$ cat src/rtl/bus_sample_fifo.sv
// bus_sample_fifo: single-clock valid/ready FIFO that buffers bus samples for a downstream
// consumer. The head entry is held in a dedicated output register, so out_data is registered
// and reads 0 out of reset.
// Optional build macro: BUS_SAMPLE_FIFO_PARITY_EN adds a stored even-parity bit per entry and a
// sticky par_err output.
module bus_sample_fifo #(
    parameter int unsigned WIDTH = 9,
    parameter int unsigned DEPTH = 8,
    localparam int unsigned CW   = $clog2(DEPTH + 1)
) (
    input  logic             clk,
    input  logic             rst_n,
    input  logic             in_valid,
    output logic             in_ready,
    input  logic [WIDTH-1:0] in_data,
    output logic             out_valid,
    input  logic             out_ready,
    output logic [WIDTH-1:0] out_data,
`ifdef BUS_SAMPLE_FIFO_PARITY_EN
    output logic             par_err,
`endif
    output logic [CW-1:0]    count
);

    localparam int unsigned PW = $clog2(DEPTH);

    typedef enum logic [1:0] {
        StEmpty  = 2'd0,
        StActive = 2'd1,
        StFull   = 2'd2
    } state_e;

    state_e           state_q, state_d;
    logic [CW-1:0]    count_q, count_d;
    logic [PW-1:0]    wr_ptr_q, rd_ptr_q, rd_ptr_inc;
    logic [WIDTH-1:0] out_data_q, out_data_d;
    logic [WIDTH-1:0] mem_q [DEPTH];
    logic             push, pop;
    logic             head_from_in;

    assign in_ready   = (state_q != StFull);
    assign out_valid  = (state_q != StEmpty);
    assign out_data   = out_data_q;
    assign count      = count_q;

    assign push       = in_valid & in_ready;
    assign pop        = out_valid & out_ready;
    assign rd_ptr_inc = rd_ptr_q + PW'(1);

    // The new head bypasses memory when it is the entry being written this very cycle.
    assign head_from_in = push && (wr_ptr_q == rd_ptr_inc);

    // Next occupancy, next state and next head-of-queue register value.
    always_comb begin
        count_d    = count_q + CW'(push) - CW'(pop);
        state_d    = state_q;
        out_data_d = out_data_q;
        unique case (state_q)
            StEmpty:  if (push) state_d = StActive;
            StActive: begin
                if (count_d == '0) begin
                    state_d = StEmpty;
                end else if (count_d == CW'(DEPTH)) begin
                    state_d = StFull;
                end
            end
            StFull:   if (pop) state_d = StActive;
            default:  state_d = StEmpty;
        endcase
        if (pop && (count_d != '0)) begin
            out_data_d = head_from_in ? in_data : mem_q[rd_ptr_inc];
        end else if (push && (state_q == StEmpty)) begin
            out_data_d = in_data;
        end
    end

    // Control state, pointers and the registered head entry.
    always_ff @(posedge clk or negedge rst_n) begin
        if (!rst_n) begin
            state_q    <= StEmpty;
            count_q    <= '0;
            wr_ptr_q   <= '0;
            rd_ptr_q   <= '0;
            out_data_q <= '0;
        end else begin
            state_q    <= state_d;
            count_q    <= count_d;
            out_data_q <= out_data_d;
            if (push) wr_ptr_q <= wr_ptr_q + PW'(1);
            if (pop)  rd_ptr_q <= rd_ptr_inc;
        end
    end

    // Sample storage; contents are deliberately left unreset.
    always_ff @(posedge clk) begin
        if (push) mem_q[wr_ptr_q] <= in_data;
    end

`ifdef BUS_SAMPLE_FIFO_PARITY_EN
    logic [DEPTH-1:0] par_q;
    logic             out_par_q, out_par_d;
    logic             par_err_q;

    assign par_err = par_err_q;

    // Parity of the head entry follows the same selection as its data.
    always_comb begin
        out_par_d = out_par_q;
        if (pop && (count_d != '0)) begin
            out_par_d = head_from_in ? ^in_data : par_q[rd_ptr_inc];
        end else if (push && (state_q == StEmpty)) begin
            out_par_d = ^in_data;
        end
    end

    // Stored parity bit per entry, written alongside the data.
    always_ff @(posedge clk) begin
        if (push) par_q[wr_ptr_q] <= ^in_data;
    end

    // Head parity register and sticky error flag, checked as each entry pops.
    always_ff @(posedge clk or negedge rst_n) begin
        if (!rst_n) begin
            out_par_q <= 1'b0;
            par_err_q <= 1'b0;
        end else begin
            out_par_q <= out_par_d;
            if (pop && (out_par_q != ^out_data_q)) par_err_q <= 1'b1;
        end
    end
`endif

endmodule

$ cat config.mk
export PLATFORM = asap7
export DESIGN_NAME = bus_sample_fifo
export DESIGN_NICKNAME = d
export VERILOG_FILES = /design/src/rtl/bus_sample_fifo.sv
export SDC_FILE = /design/constraint.sdc
export NUM_CORES = 1
export LEC_CHECK = 0
export ABC_AREA = 0
export BUFFER_PORTS_ARGS = -buffer_cell BUFx3_ASAP7_75t_R
export CAP_MARGIN = 20
export CORE_MARGIN = 1
export CORE_UTILIZATION = 37
export CORNER = WC
export CTS_CLUSTER_DIAMETER = 40
export CTS_CLUSTER_SIZE = 10
export DETAILED_ROUTE_END_ITERATION = 10
export SYNTH_ARGS = -nofsm -noshare
export SYNTH_HDL_FRONTEND = slang
export SYNTH_SLANG_ARGS = --single-unit
$ cat constraint.sdc
# times in ps, capacitances in fF
create_clock -name clk -period 630 [get_ports clk]
set_input_delay 31.5 -clock clk [delete_from_list [all_inputs] [get_ports clk]]
set_output_delay 31.5 -clock clk [all_outputs]
set_load 10 [all_outputs]
* After elaboration in Yosys (flattened, before gate mapping)
Memories as Yosys holds them, arrays and structs flattened.
Index checks and enable logic that the tools add are counted.
** Storage, ports and cells
- Logic and storage cells :: 39
- Memories :: 1
- Output and inout bits :: 15
- Input port bits :: 13
- Bits in writable memories :: 72
- Register bits after elaboration :: 21
** Memory list
- mem_q :: words 8, width 9, rd ports 1, clocked after Yosys merged registers in 0, wr ports 1, line 37 : logic [WIDTH-1:0] mem_q [DEPTH];
** Operators by class
- Bitwise operators :: 2
- Reductions and logical operators :: 9
- Equal/unequal tests :: 8
- Add/sub/neg operators :: 4
- Multiplexer cells :: 10
** Operators with widths (number)
- $mux W9 :: 3
- $mux W2 :: 4
- $add A3 B1 Y3 const B :: 2
- $ne A2 B2 Y1 const B :: 3
- $pmux W2 S3 :: 1
- $add A4 B1 Y4 :: 1
- $eq A4 B4 Y1 const B :: 1
- $logic_not A4 Y1 :: 1
- $reduce_bool A2 Y1 :: 2
- $reduce_bool A4 Y1 :: 1
- $sub A4 B1 Y4 :: 1
- $eq A3 B3 Y1 :: 1
- $logic_and A1 B1 Y1 :: 3
- $ne A3 B3 Y1 const B :: 1
- $reduce_and A3 Y1 :: 1
- $and A1 B1 Y1 :: 2
- $eq A2 B1 Y1 const B :: 1
- $eq A2 B2 Y1 const B :: 1
- $logic_not A2 Y1 :: 1
- $mux W1 :: 2

* Depth between registers and ports, before layout
Gate-level depths: netlist of run 1.
- Word-level depth :: 8
- Gate-level depth with buffers :: 13
- Depth with buffers taken out :: 11

* Worst setup path before layout of run 1
Ideal clock, no wire load.
- Kind :: register to register
- Start :: register state_q[0]
- End :: register out_data_q[0], in the netlist out_data[0]
- Library setup time :: 36.1 ps
- Required time :: 593.9 ps
- Path slack :: -44.8 ps
- Data arrival time :: 638.7 ps
- Stages on the path, launching flop included :: 13
- Clock period less this slack :: 674.8 ps
- Path buffers :: 2
- Cells stage by stage :: DFFASRHQNx1 > BUFx12f > NAND2x2 > AND2x2 > NAND2x1 > FAx1 > XNOR2x2 > XNOR2x2 > NAND2x1 > AO221x1 > BUFx6f > AOI21x1 > AO221x2
** On the way
- Elaborated cells between the ends (all ways) :: 14
- Classes of those cells :: add/sub (2); eq/ne (1); mux (2); bitwise (2); reduce/logical (7)
** RTL lines
- start, declared :: line 33 : state_e state_q, state_d;
- start signal, assigned :: line 80 : state_q <= StEmpty;
- start signal, assigned :: line 86 : state_q <= state_d;
- $reduce_bool A2 Y1 (*) :: line 42 : assign out_valid = (state_q != StEmpty);
- named net out_valid :: line 16 : output logic out_valid,
- $and A1 B1 Y1 (*) :: line 47 : assign pop = out_valid & out_ready;
- $sub A4 B1 Y4 :: line 55 : count_d = count_q + CW'(push) - CW'(pop);
- $reduce_bool A4 Y1 :: line 70 : if (pop && (count_d != '0)) begin
- $logic_and A1 B1 Y1 (*) :: line 70
- $mux W9 or $reduce_bool A2 Y1 (tied branches)
- end signal, assigned :: line 88 : out_data_q <= out_data_d;
- end, declared :: line 36 : logic [WIDTH-1:0] out_data_q, out_data_d;
The timed path passes the listed nets; every way through them passes the cells marked *.
A chain may end at the register's enable or synchronous reset.

* Worst setup path in the final report of run 1
- Start :: register state_q[0]
- End :: register out_data_q[1], in the netlist out_data[1]
** On the way
- Cells in the longest elaborated chain, start to end :: 7
- Elaborated cells between the ends (all ways) :: 14
- Classes of those cells :: add/sub (2); eq/ne (1); mux (2); bitwise (2); reduce/logical (7)
** RTL lines
- $ne A2 B2 Y1 :: line 41 : assign in_ready = (state_q != StFull);
- $and A1 B1 Y1 :: line 46 : assign push = in_valid & in_ready;
- $add A4 B1 Y4 :: line 55
- $sub A4 B1 Y4 :: line 55
- $reduce_bool A4 Y1 :: line 70
- $logic_and A1 B1 Y1 :: line 70
- $mux W9 or $reduce_bool A2 Y1 (tied branches)
Several ways; a longest one is shown, not always the timed one.

==> impl_metrics.toml, run 1 <==
[run_status]
outcome = "completed"

[power]
seqPwrFrac_pct = 37.7
p_total_uw = 848
pwr-share-clk_pct = 9.0
p_int_uw = 522
comb_power_share_pct = 53.2
powerDensity_mw_per_mm2 = 11600
ir_drop_mv = 2.56
p_sw_uw = 325
p_sw_share_pct = 38.4
power_leakage_uw = 0.738

[critical_path]
critical_path_class = "flip-flop to flip-flop"
rrSetupSlack_ps = 8
crit_path_start_kind = "flip-flop"
cp_data_required_time_ps = 696
critPathCaptureType = "flip-flop"
worstPathArrival_ps = 688
critPathMaxFanout = 5
reg2reg_depth = 12
timing.rr.end = "out_data[1]"
rr_startpoint = "state_q[0]"

[placed_design]
hpwl_um = 930
portBuffers = 27
place_area_sq_um = 69.5
globalplace.congestion = 0.568
place_ws_ps = -22.1

[yosys]
syn-cell-area_sq_um = 65.5
synthDistinctLibCells = 42
syn_area_per_cell_sq_um = 0.139
ys_seq_area_share_pct = 44.2
yosysWarningCount = 1
syn_inst = 471
yosys_register_bits = 93

[timing]
layout_setup_ws_ps = 7.78
relSlewSlack_pct = 14.2
setup_viol_count_final = 0
hold_viol = 0
min_period_over_period_pct = 98.8
rsz0062_at_grt = "yes"
drv_slew = 0
max_freq_mhz = 1610
tightest_slew_ps = 274
skew_ps = 8.04
period_needed_ps = 622

[global_route]
first_global_vias = 3994
grt_pass1_wl_mm = 2.08
grtUsageTotal_pct = 7.23
grt-ovfl-total = 0
grt_max_degree = 22

[floorplanning]
die-area_sq_um = 234
ios = 28
rows = 48
initial_core_util_pct = 38.2
die_w_um = 15.3
die_h_um = 15.3
coreArea_sq_um = 171

[worst_hold_path]
hold_path_end = "mem_q[5][8]"
hp-class = "input pin to flip-flop"
whs_path_depth = 3
min_from = "in_data[8]"

[drt]
drtIter0Drc = 113
antenna_left = 0
drc_errors = 0
dr_total_vias = 4452
drt-total-wl_mm = 1.36
wire_per_inst_um = 2.16
vias_per_cell = 7.06
firstDrtPassIters = 3

[clock_tree]
htree_levels = 3
clock_latency_ps = 96
clock-sinks = 93
cts_inserted_buffers = 9
cts_tree = "built"
cts_root_buffer = "BUFx4"
clkSlewWorstSetupHoldPaths_ps = 39
cts_buffer_depth = 2

[layout]
drive_gt1_share_pct = 35.0
final_area_sq_um = 73.3
nNetsFinal = 544
final_cell_mix = "DFFHQNx1, AO21x1, NOR2x1"
diodes = 0
nFillCells = 824
area_growth_pct = 12.0
final_common_cell = "DFFHQNx1"

[flow_run]
maxCapViolCount = 0
## routing by layer
metal  vias up  track usage, %  routed length, um  share of wire [%]
M1        1711               -                  -                  -
M5           0            1.58                 24                1.8
M3         213            13.6                628                 46
M6           0               0                  0                  0
M7           -               0                  0                  0
M2        2506            18.0                606                 44
M4          22            2.22                104                7.6
## flip-flops by register name, indices dropped and copies added (netlist names)
register,count
mem_q,72
out_data,9
count,4
rd_ptr_q,3
wr_ptr_q,3
state_q,2
## worst max-delay path, stage by stage (launching register included)
cell and delay, ps:
DFFASRHQNx1 130, BUFx3 51, NAND2x2 22, AND2x4 33, NAND2x2 15, FAx1 35, XNOR2x2 65, XNOR2x2 48
NAND2x2 19, AO221x2 57, BUFx6f 36, AND4x2 49, AO221x2 32
## area by class of cell
class	instances	area (sq um)	share of cell area [%]
sequential	93	29.0	39.5
tap	96	2.80	3.82
tie	21	0.919	1.25
multi-input combinational	307	32.2	43.9
clock buffer	15	1.55	2.11
timing repair buffer	64	5.26	7.18
inverter	34	1.57	2.15
clock inverter	1	0.0729	0.0994
## repair_timing
action,CTS,global route
cloned,1,1
pin swaps,9,3
hold endpoints to repair,102,20
setup endpoints to repair,9,9
setup buffers,3,3
gates resized for setup,2,6
hold buffers,13,4
## power groups by stage
| stage | Combinational [uW] | Sequential (uW) | Clock (uW) |
|---|---|---|---|
| floorplan | 399 | 309 | 0 |
| global placement | 435 | 325 | 0 |
| detailed placement | 438 | 325 | 0 |
| CTS | 445 | 320 | 78.0 |
| global route | 471 | 324 | 82.5 |
| finish | 451 | 320 | 76.7 |
## how the worst max path moves through the flow
stage                  end  cells after the start  slack [ps]       start
5_1_grt        out_data[4]                     12          -4  state_q[0]
3_3_place_gp   out_data[4]                     12         -10  state_q[0]
6_report       out_data[1]                     12           8  state_q[0]
3_5_place_dp   out_data[0]                     12         -22  state_q[0]
2_1_floorplan  out_data[0]                     13         -18  state_q[1]
4_1_cts        out_data[7]                     12          -2  state_q[0]
## synthesized netlist by cell type (all sizes together)
library cell	n	area share (%)
AND2	11	1.6
AND3	7	0.94
AND4	16	2.7
AO21	55	7.4
AO211	1	0.36
AO221	10	2.4
AO222	4	1.1
AO32	2	0.36
AOI21	6	1.1
BUF	37	4.9
DFFASRHQN	21	12
DFFHQN	72	32
FA	1	0.31
INV	34	2.4
NAND2	41	5.6
NAND3	1	0.24
NOR2	46	6.1
NOR3	1	0.24
OA21	36	5.6
OA211	6	1.1
OA22	9	2.0
OA222	1	0.27
OAI21	12	2.1
OAI22	4	0.89
OR2	3	0.40
OR3	21	2.8
OR5	2	0.36
TIEHI	1	0.067
XNOR2	10	2.5
## through the flow
stage          utilization (%)  cells  hold slack [ps]  setup TNS [ps]
6_report                  42.8    631             6.16               0
5_1_grt                   42.8    631            0.487           -17.9
2_1_floorplan                -    491             3.25            -158
4_1_cts                   42.2    623            0.601           -9.72
3_3_place_gp              40.5    590             47.6           -93.5
3_5_place_dp              40.5    590             47.7            -192
## kinds of logic (layout without fill, tap and decap cells)
kind of cell | Yosys count | after routing | share of synthesized area, %
compound gates | 146 | 147 | 24.6
xor+xnor | 10 | 10 | 2.49
fa+ha+maj | 1 | 1 | 0.312
buf+inv | 71 | 114 | 7.30
flops | 93 | 93 | 44.2
other cells | 1 | 21 | 0.0668
simple gates | 149 | 149 | 21.0
Note: power is estimated with default switching activity, not from simulation.
==> run 2, diff against run 1 <==
Clock period 630 ps to 700 ps, I/O delays scaled along.
==> run 2 against run 1 <==
Against the previous run: cell count shrank 2.4%; core utilization shrank 0.99 points; sequential power shrank 11%; clock-buffer cell count shrank 2; routed wire length shrank 6.3%; critical path depth is the same; via count shrank 2.2%; total power shrank 12%; combinational power shrank 14%; setup slack gained 18 ps; hold slack lost 0.67 ps; final area shrank 2.3%; critical path type unchanged; critical endpoint is now out_data[8].
==> impl_metrics.toml, run 2 (synthesis gave the netlist of run 1 again) <==
[layout]
finalNonFillerCells = 616
drive_gt1_share_pct = 32.3
area_growth_pct = 9.37
final_cell_mix = "DFFHQNx1, AO21x1, NOR2x1"
final_common_cell = "DFFHQNx1"
post-route-util_pct = 41.8
top_register = "mem_q"
nFillCells = 821
largest_reg_flops = 72
diodes = 0
nNetsFinal = 529

[floorplanning]
ios = 28
die_h_um = 15.3
rows = 48
initial_core_util_pct = 38.2
die-area_sq_um = 234
coreArea_sq_um = 171
die_w_um = 15.3

[global_route]
grt-ovfl-total = 0
grt_max_degree = 26
grt_pass1_wl_mm = 1.99
grtUsageTotal_pct = 6.91
first_global_vias = 3841

[drt]
wire_per_inst_um = 2.07
drt-total-wl_mm = 1.28
drtIter0Drc = 114
vias_per_cell = 7.07
dr_total_vias = 4353
antenna_left = 0
drc_errors = 0
firstDrtPassIters = 4

[power]
p_int_uw = 459
pwr-share-clk_pct = 9.3
p_sw_share_pct = 38.2
p_sw_uw = 284
ir_drop_mv = 2.29
power_leakage_uw = 0.707
p_total_uw = 744
powerDensity_mw_per_mm2 = 10400
comb_power_share_pct = 52.3
seqPwrFrac_pct = 38.4

[timing]
min_period_over_period_pct = 96.3
max_freq_mhz = 1480
fin_tns_setup_ps = 0
relSlewSlack_pct = 15.5
tightest_slew_ps = 270
skew_ps = 7.60
period_needed_ps = 674
setup_viol_count_final = 0
drv_slew = 0
rsz0062_at_grt = "no"
layout_setup_ws_ps = 25.8
hold_viol = 0

[critical_path]
critPathMaxFanout = 9
worstPathArrival_ps = 742
cp_data_required_time_ps = 768
rrSetupSlack_ps = 26
critPathCaptureType = "flip-flop"
critical_path_class = "flip-flop to flip-flop"
crit_path_start_kind = "flip-flop"

[placed_design]
place_ws_ps = 35.4
dpl.cell_count = 587
globalplace.congestion = 0.568
portBuffers = 27
hpwl_um = 887

[clock_tree]
cts_tree = "built"
htree_levels = 3
cts_inserted_buffers = 9
clock_latency_ps = 97
clock-sinks = 93
cts_buffer_depth = 2
clkSlewWorstSetupHoldPaths_ps = 42
cts_resized = 0
cts_root_buffer = "BUFx4"

[run_status]
outcome = "completed"

[flow_run]
maxCapViolCount = 0

[worst_hold_path]
hp-class = "input pin to flip-flop"
run 2: final timing paths:
kind                             start          end  cells past startpoint
max in group asynchronous        rst_n  out_data[8]                      4
hold reg to reg            mem_q[6][5]  mem_q[6][5]                      2
min in group asynchronous        rst_n   state_q[0]                      4
hold / removal              in_data[7]  mem_q[5][7]                      3
setup / recovery            state_q[0]  out_data[8]                     12
setup reg to reg            state_q[0]  out_data[8]                     12
run 2: layout make-up:
| class | count | area (sq um) | area share (%) |
|---|---|---|---|
| multi-input combinational | 306 | 31.7 | 44.3 |
| sequential | 93 | 29.0 | 40.4 |
| timing repair buffer | 50 | 4.08 | 5.70 |
| tap | 96 | 2.80 | 3.91 |
| inverter | 34 | 1.56 | 2.18 |
| clock buffer | 13 | 1.39 | 1.93 |
| tie | 21 | 0.919 | 1.28 |
| clock inverter | 3 | 0.219 | 0.305 |
run 2: timing repair:
| action | 4_1_cts | 5_1_grt |
|---|---|---|
| hold buffers | 13 | 0 |
| hold endpoints to repair | 102 | 0 |
| setup buffers | 0 | 0 |
run 2: power groups by stage:
stage	sequential (uW)	combinational, uW	clock, uW
after floorplan	279	356	0
after global placement	290	386	0
after detailed placement	291	388	0
after CTS	286	390	69.6
after global routing	290	407	73.4
final	286	389	69.1
run 2: critical path, cell delays in order, from the launching register on:
cell and delay [ps]:
DFFASRHQNx1 145, INVx5 28, AO211x2 44, NAND3x1 29
INVx1 26, FAx1 38, XNOR2x2 66, XNOR2x2 44
NAND2x1 30, AO221x1 55, BUFx2 51, AND4x2 56
AO221x2 32
run 2: metrics by stage:
stage	instance area, sq um	hold WS (ps)
floorplan	66.4	6.75
global placement	69.1	50.3
detailed placement	69.1	50.6
CTS	71.6	3.42
global route	71.6	0.331
finish	71.6	5.49
run 2: metal layers:
layer  vias up  share of wire [%]  wire length, um  track usage, %
M1        1678                  -                -               -
M2        2450                 42              540            16.5
M3         196                 47              606            13.4
M4          29                7.6               97            1.51
M5           0                2.5               32            2.33
M6           0                  0                0               0
M7           -                  0                0               0
==> run 3, diff against run 2 <==
Settings changed: BUFFER_PORTS_ARGS -buffer_cell BUFx3_ASAP7_75t_R to not set, DONT_BUFFER_PORTS set to 1.
==> run 3 against run 2 <==
Against the previous run: combinational power down 1%; critical path type unchanged; clock power grew 17%; fmax decreased by 0.25%; setup slack worse by 1.7 ps; hold slack improved by 2.2 ps; flip-flop and latch count is the same.
==> impl_metrics.toml, run 3 (synthesis gave the netlist of run 1 again) <==
[global_route]
top_usage_layer = "M2"
grtUsageTotal_pct = 7.06
grt.m3_usage_pct = 13.9
grt-ovfl-total = 0
grt_use_m4_pct = 1.37
grt_pass1_wl_mm = 2.02
grt_use_m2_pct = 16.7
grt_max_degree = 22
first_global_vias = 3925

[timing]
period_needed_ps = 676
fin_tns_setup_ps = 0
min_period_over_period_pct = 96.6
hold_viol = 0
drv_slew = 0
rsz0062_at_grt = "no"
skew_ps = 7.67
max_freq_mhz = 1480
setup_viol_count_final = 0
tightest_slew_ps = 276
relSlewSlack_pct = 13.8

[drt]
m3WireLength_um = 636
dr_total_vias = 4356
vias_per_cell = 7.08
drc_errors = 0
wire_per_inst_um = 2.13
firstDrtPassIters = 4
antenna_left = 0
drtIter0Drc = 108
wl_m2_um = 539
dr_wl_m4_um = 102
drt-total-wl_mm = 1.31

[clock_tree]
htree_levels = 3
ctsHoldBuffers = 36
cts_inserted_buffers = 9
clkSlewWorstSetupHoldPaths_ps = 41
clock-sinks = 93
cts_buffer_depth = 2
cts_tree = "built"
cts_setup_buffers = 0
cts_root_buffer = "BUFx4"
clock_latency_ps = 98
cts_resized = 0

[critical_path]
slowest_stage = "DFFASRHQNx1"
cp_data_required_time_ps = 769
cp_common_cell = "XNOR2x2"
cp_slowest_stage_delay_ps = 145
critical_path_class = "flip-flop to flip-flop"
cp_top_family = "flip-flops"
critPathMaxFanout = 9
worstPathArrival_ps = 745
path_buf_inv = 3
crit_path_start_kind = "flip-flop"
crit_chain = "INVx5 -> AO211x2 -> NAND3x1 -> INVx1 -> FAx1 -> XNOR2x2 -> XNOR2x2 -> NAND2x1 -> AO221x1 -> BUFx2 -> AND4x2 -> AO221x2"
critPathCaptureType = "flip-flop"

[worst_hold_path]
hp-class = "input pin to flip-flop"

[layout]
nNetsFinal = 528
largest_reg_flops = 72
top_register = "mem_q"
area_growth_pct = 9.20
drive_gt1_share_pct = 32.2
diodes = 0
final_cell_mix = "DFFHQNx1, AO21x1, BUFx2"
final_common_cell = "DFFHQNx1"

[power]
pwr-share-clk_pct = 10.7
p_sw_share_pct = 38.2
comb_power_share_pct = 51.1
p_sw_uw = 287
powerDensity_mw_per_mm2 = 10500
seqPwrFrac_pct = 38.2
power_leakage_uw = 0.703
p_int_uw = 465
ir_drop_mv = 2.20
p_total_uw = 753

[floorplanning]
initial_core_util_pct = 38.2
die_w_um = 15.3
coreArea_sq_um = 171
rows = 48
die-area_sq_um = 234
ios = 28
die_h_um = 15.3

[placed_design]
hpwl_um = 886
globalplace.congestion = 0.574
portBuffers = 0

[run_status]
outcome = "completed"

[flow_run]
maxCapViolCount = 0
==> run 3: cell count changes in the layout (fill, tap and decap cells not counted), sizes merged <==
cell,change
BUF,-2
INV,+1
==> run 3: worst paths after layout <==
check                                 start     endpoint  slack, ps  cells after the start
worst min-delay path              out_ready     count[0]          8                      3
worst max register to register   state_q[0]  out_data[5]         24                     12
max in group asynchronous             rst_n  out_data[6]        639                      4
min in group asynchronous             rst_n  rd_ptr_q[2]         19                      4
worst min register to register  mem_q[6][5]  mem_q[6][5]         95                      2
worst max-delay path             state_q[0]  out_data[5]         24                     12
==> run 3: worst register-to-register path, stage by stage, from the launching register on <==
cell,delay (ps)
DFFASRHQNx1,145
INVx5,29
AO211x2,45
NAND3x1,31
INVx1,26
FAx1,37
XNOR2x2,66
XNOR2x2,44
NAND2x1,31
AO221x1,54
BUFx2,51
AND4x2,56
AO221x2,32
==> run 3: cell type report <==
class,instances,area (sq um)
clock inverters,4,0.321
flip-flops and latches,93,29.0
inverters,34,1.56
tie cells,21,0.919
fillers,839,100
repair buffers,49,3.57
clock buffers,12,1.68
well taps,96,2.80
multi-input cells,306,31.7
==> run 3: routing by layer <==
| metal | up-vias | part of all wire (%) |
|---|---|---|
| M7 | - | 0 |
| M6 | 0 | 0 |
| M5 | 0 | 2.6 |
| M4 | 30 | 7.8 |
| M3 | 212 | 48 |
| M2 | 2437 | 41 |
| M1 | 1677 | - |
==> run 3: metrics by stage <==
stage	setup slack (ps)	hold slack, ps	instance area [sq um]	utilization, %	std cells
global placement	48.5	7.44	66.9	39.0	563
floorplan	25.2	6.75	66.4	-	491
finish	24.1	7.67	71.5	41.7	615
global route	7.78	1.19	71.5	41.7	615
CTS	27.0	3.73	71.5	41.7	615
detailed placement	31.8	7.45	66.9	39.0	563
==> run 3: power by group through the flow <==
stage | Clock (uW) | Sequential [uW] | Combinational (uW)
floorplan | 0 | 279 | 356
global placement | 0 | 292 | 368
detailed placement | 0 | 292 | 370
CTS | 81.6 | 287 | 385
global route | 85.2 | 292 | 402
finish | 80.6 | 287 | 385
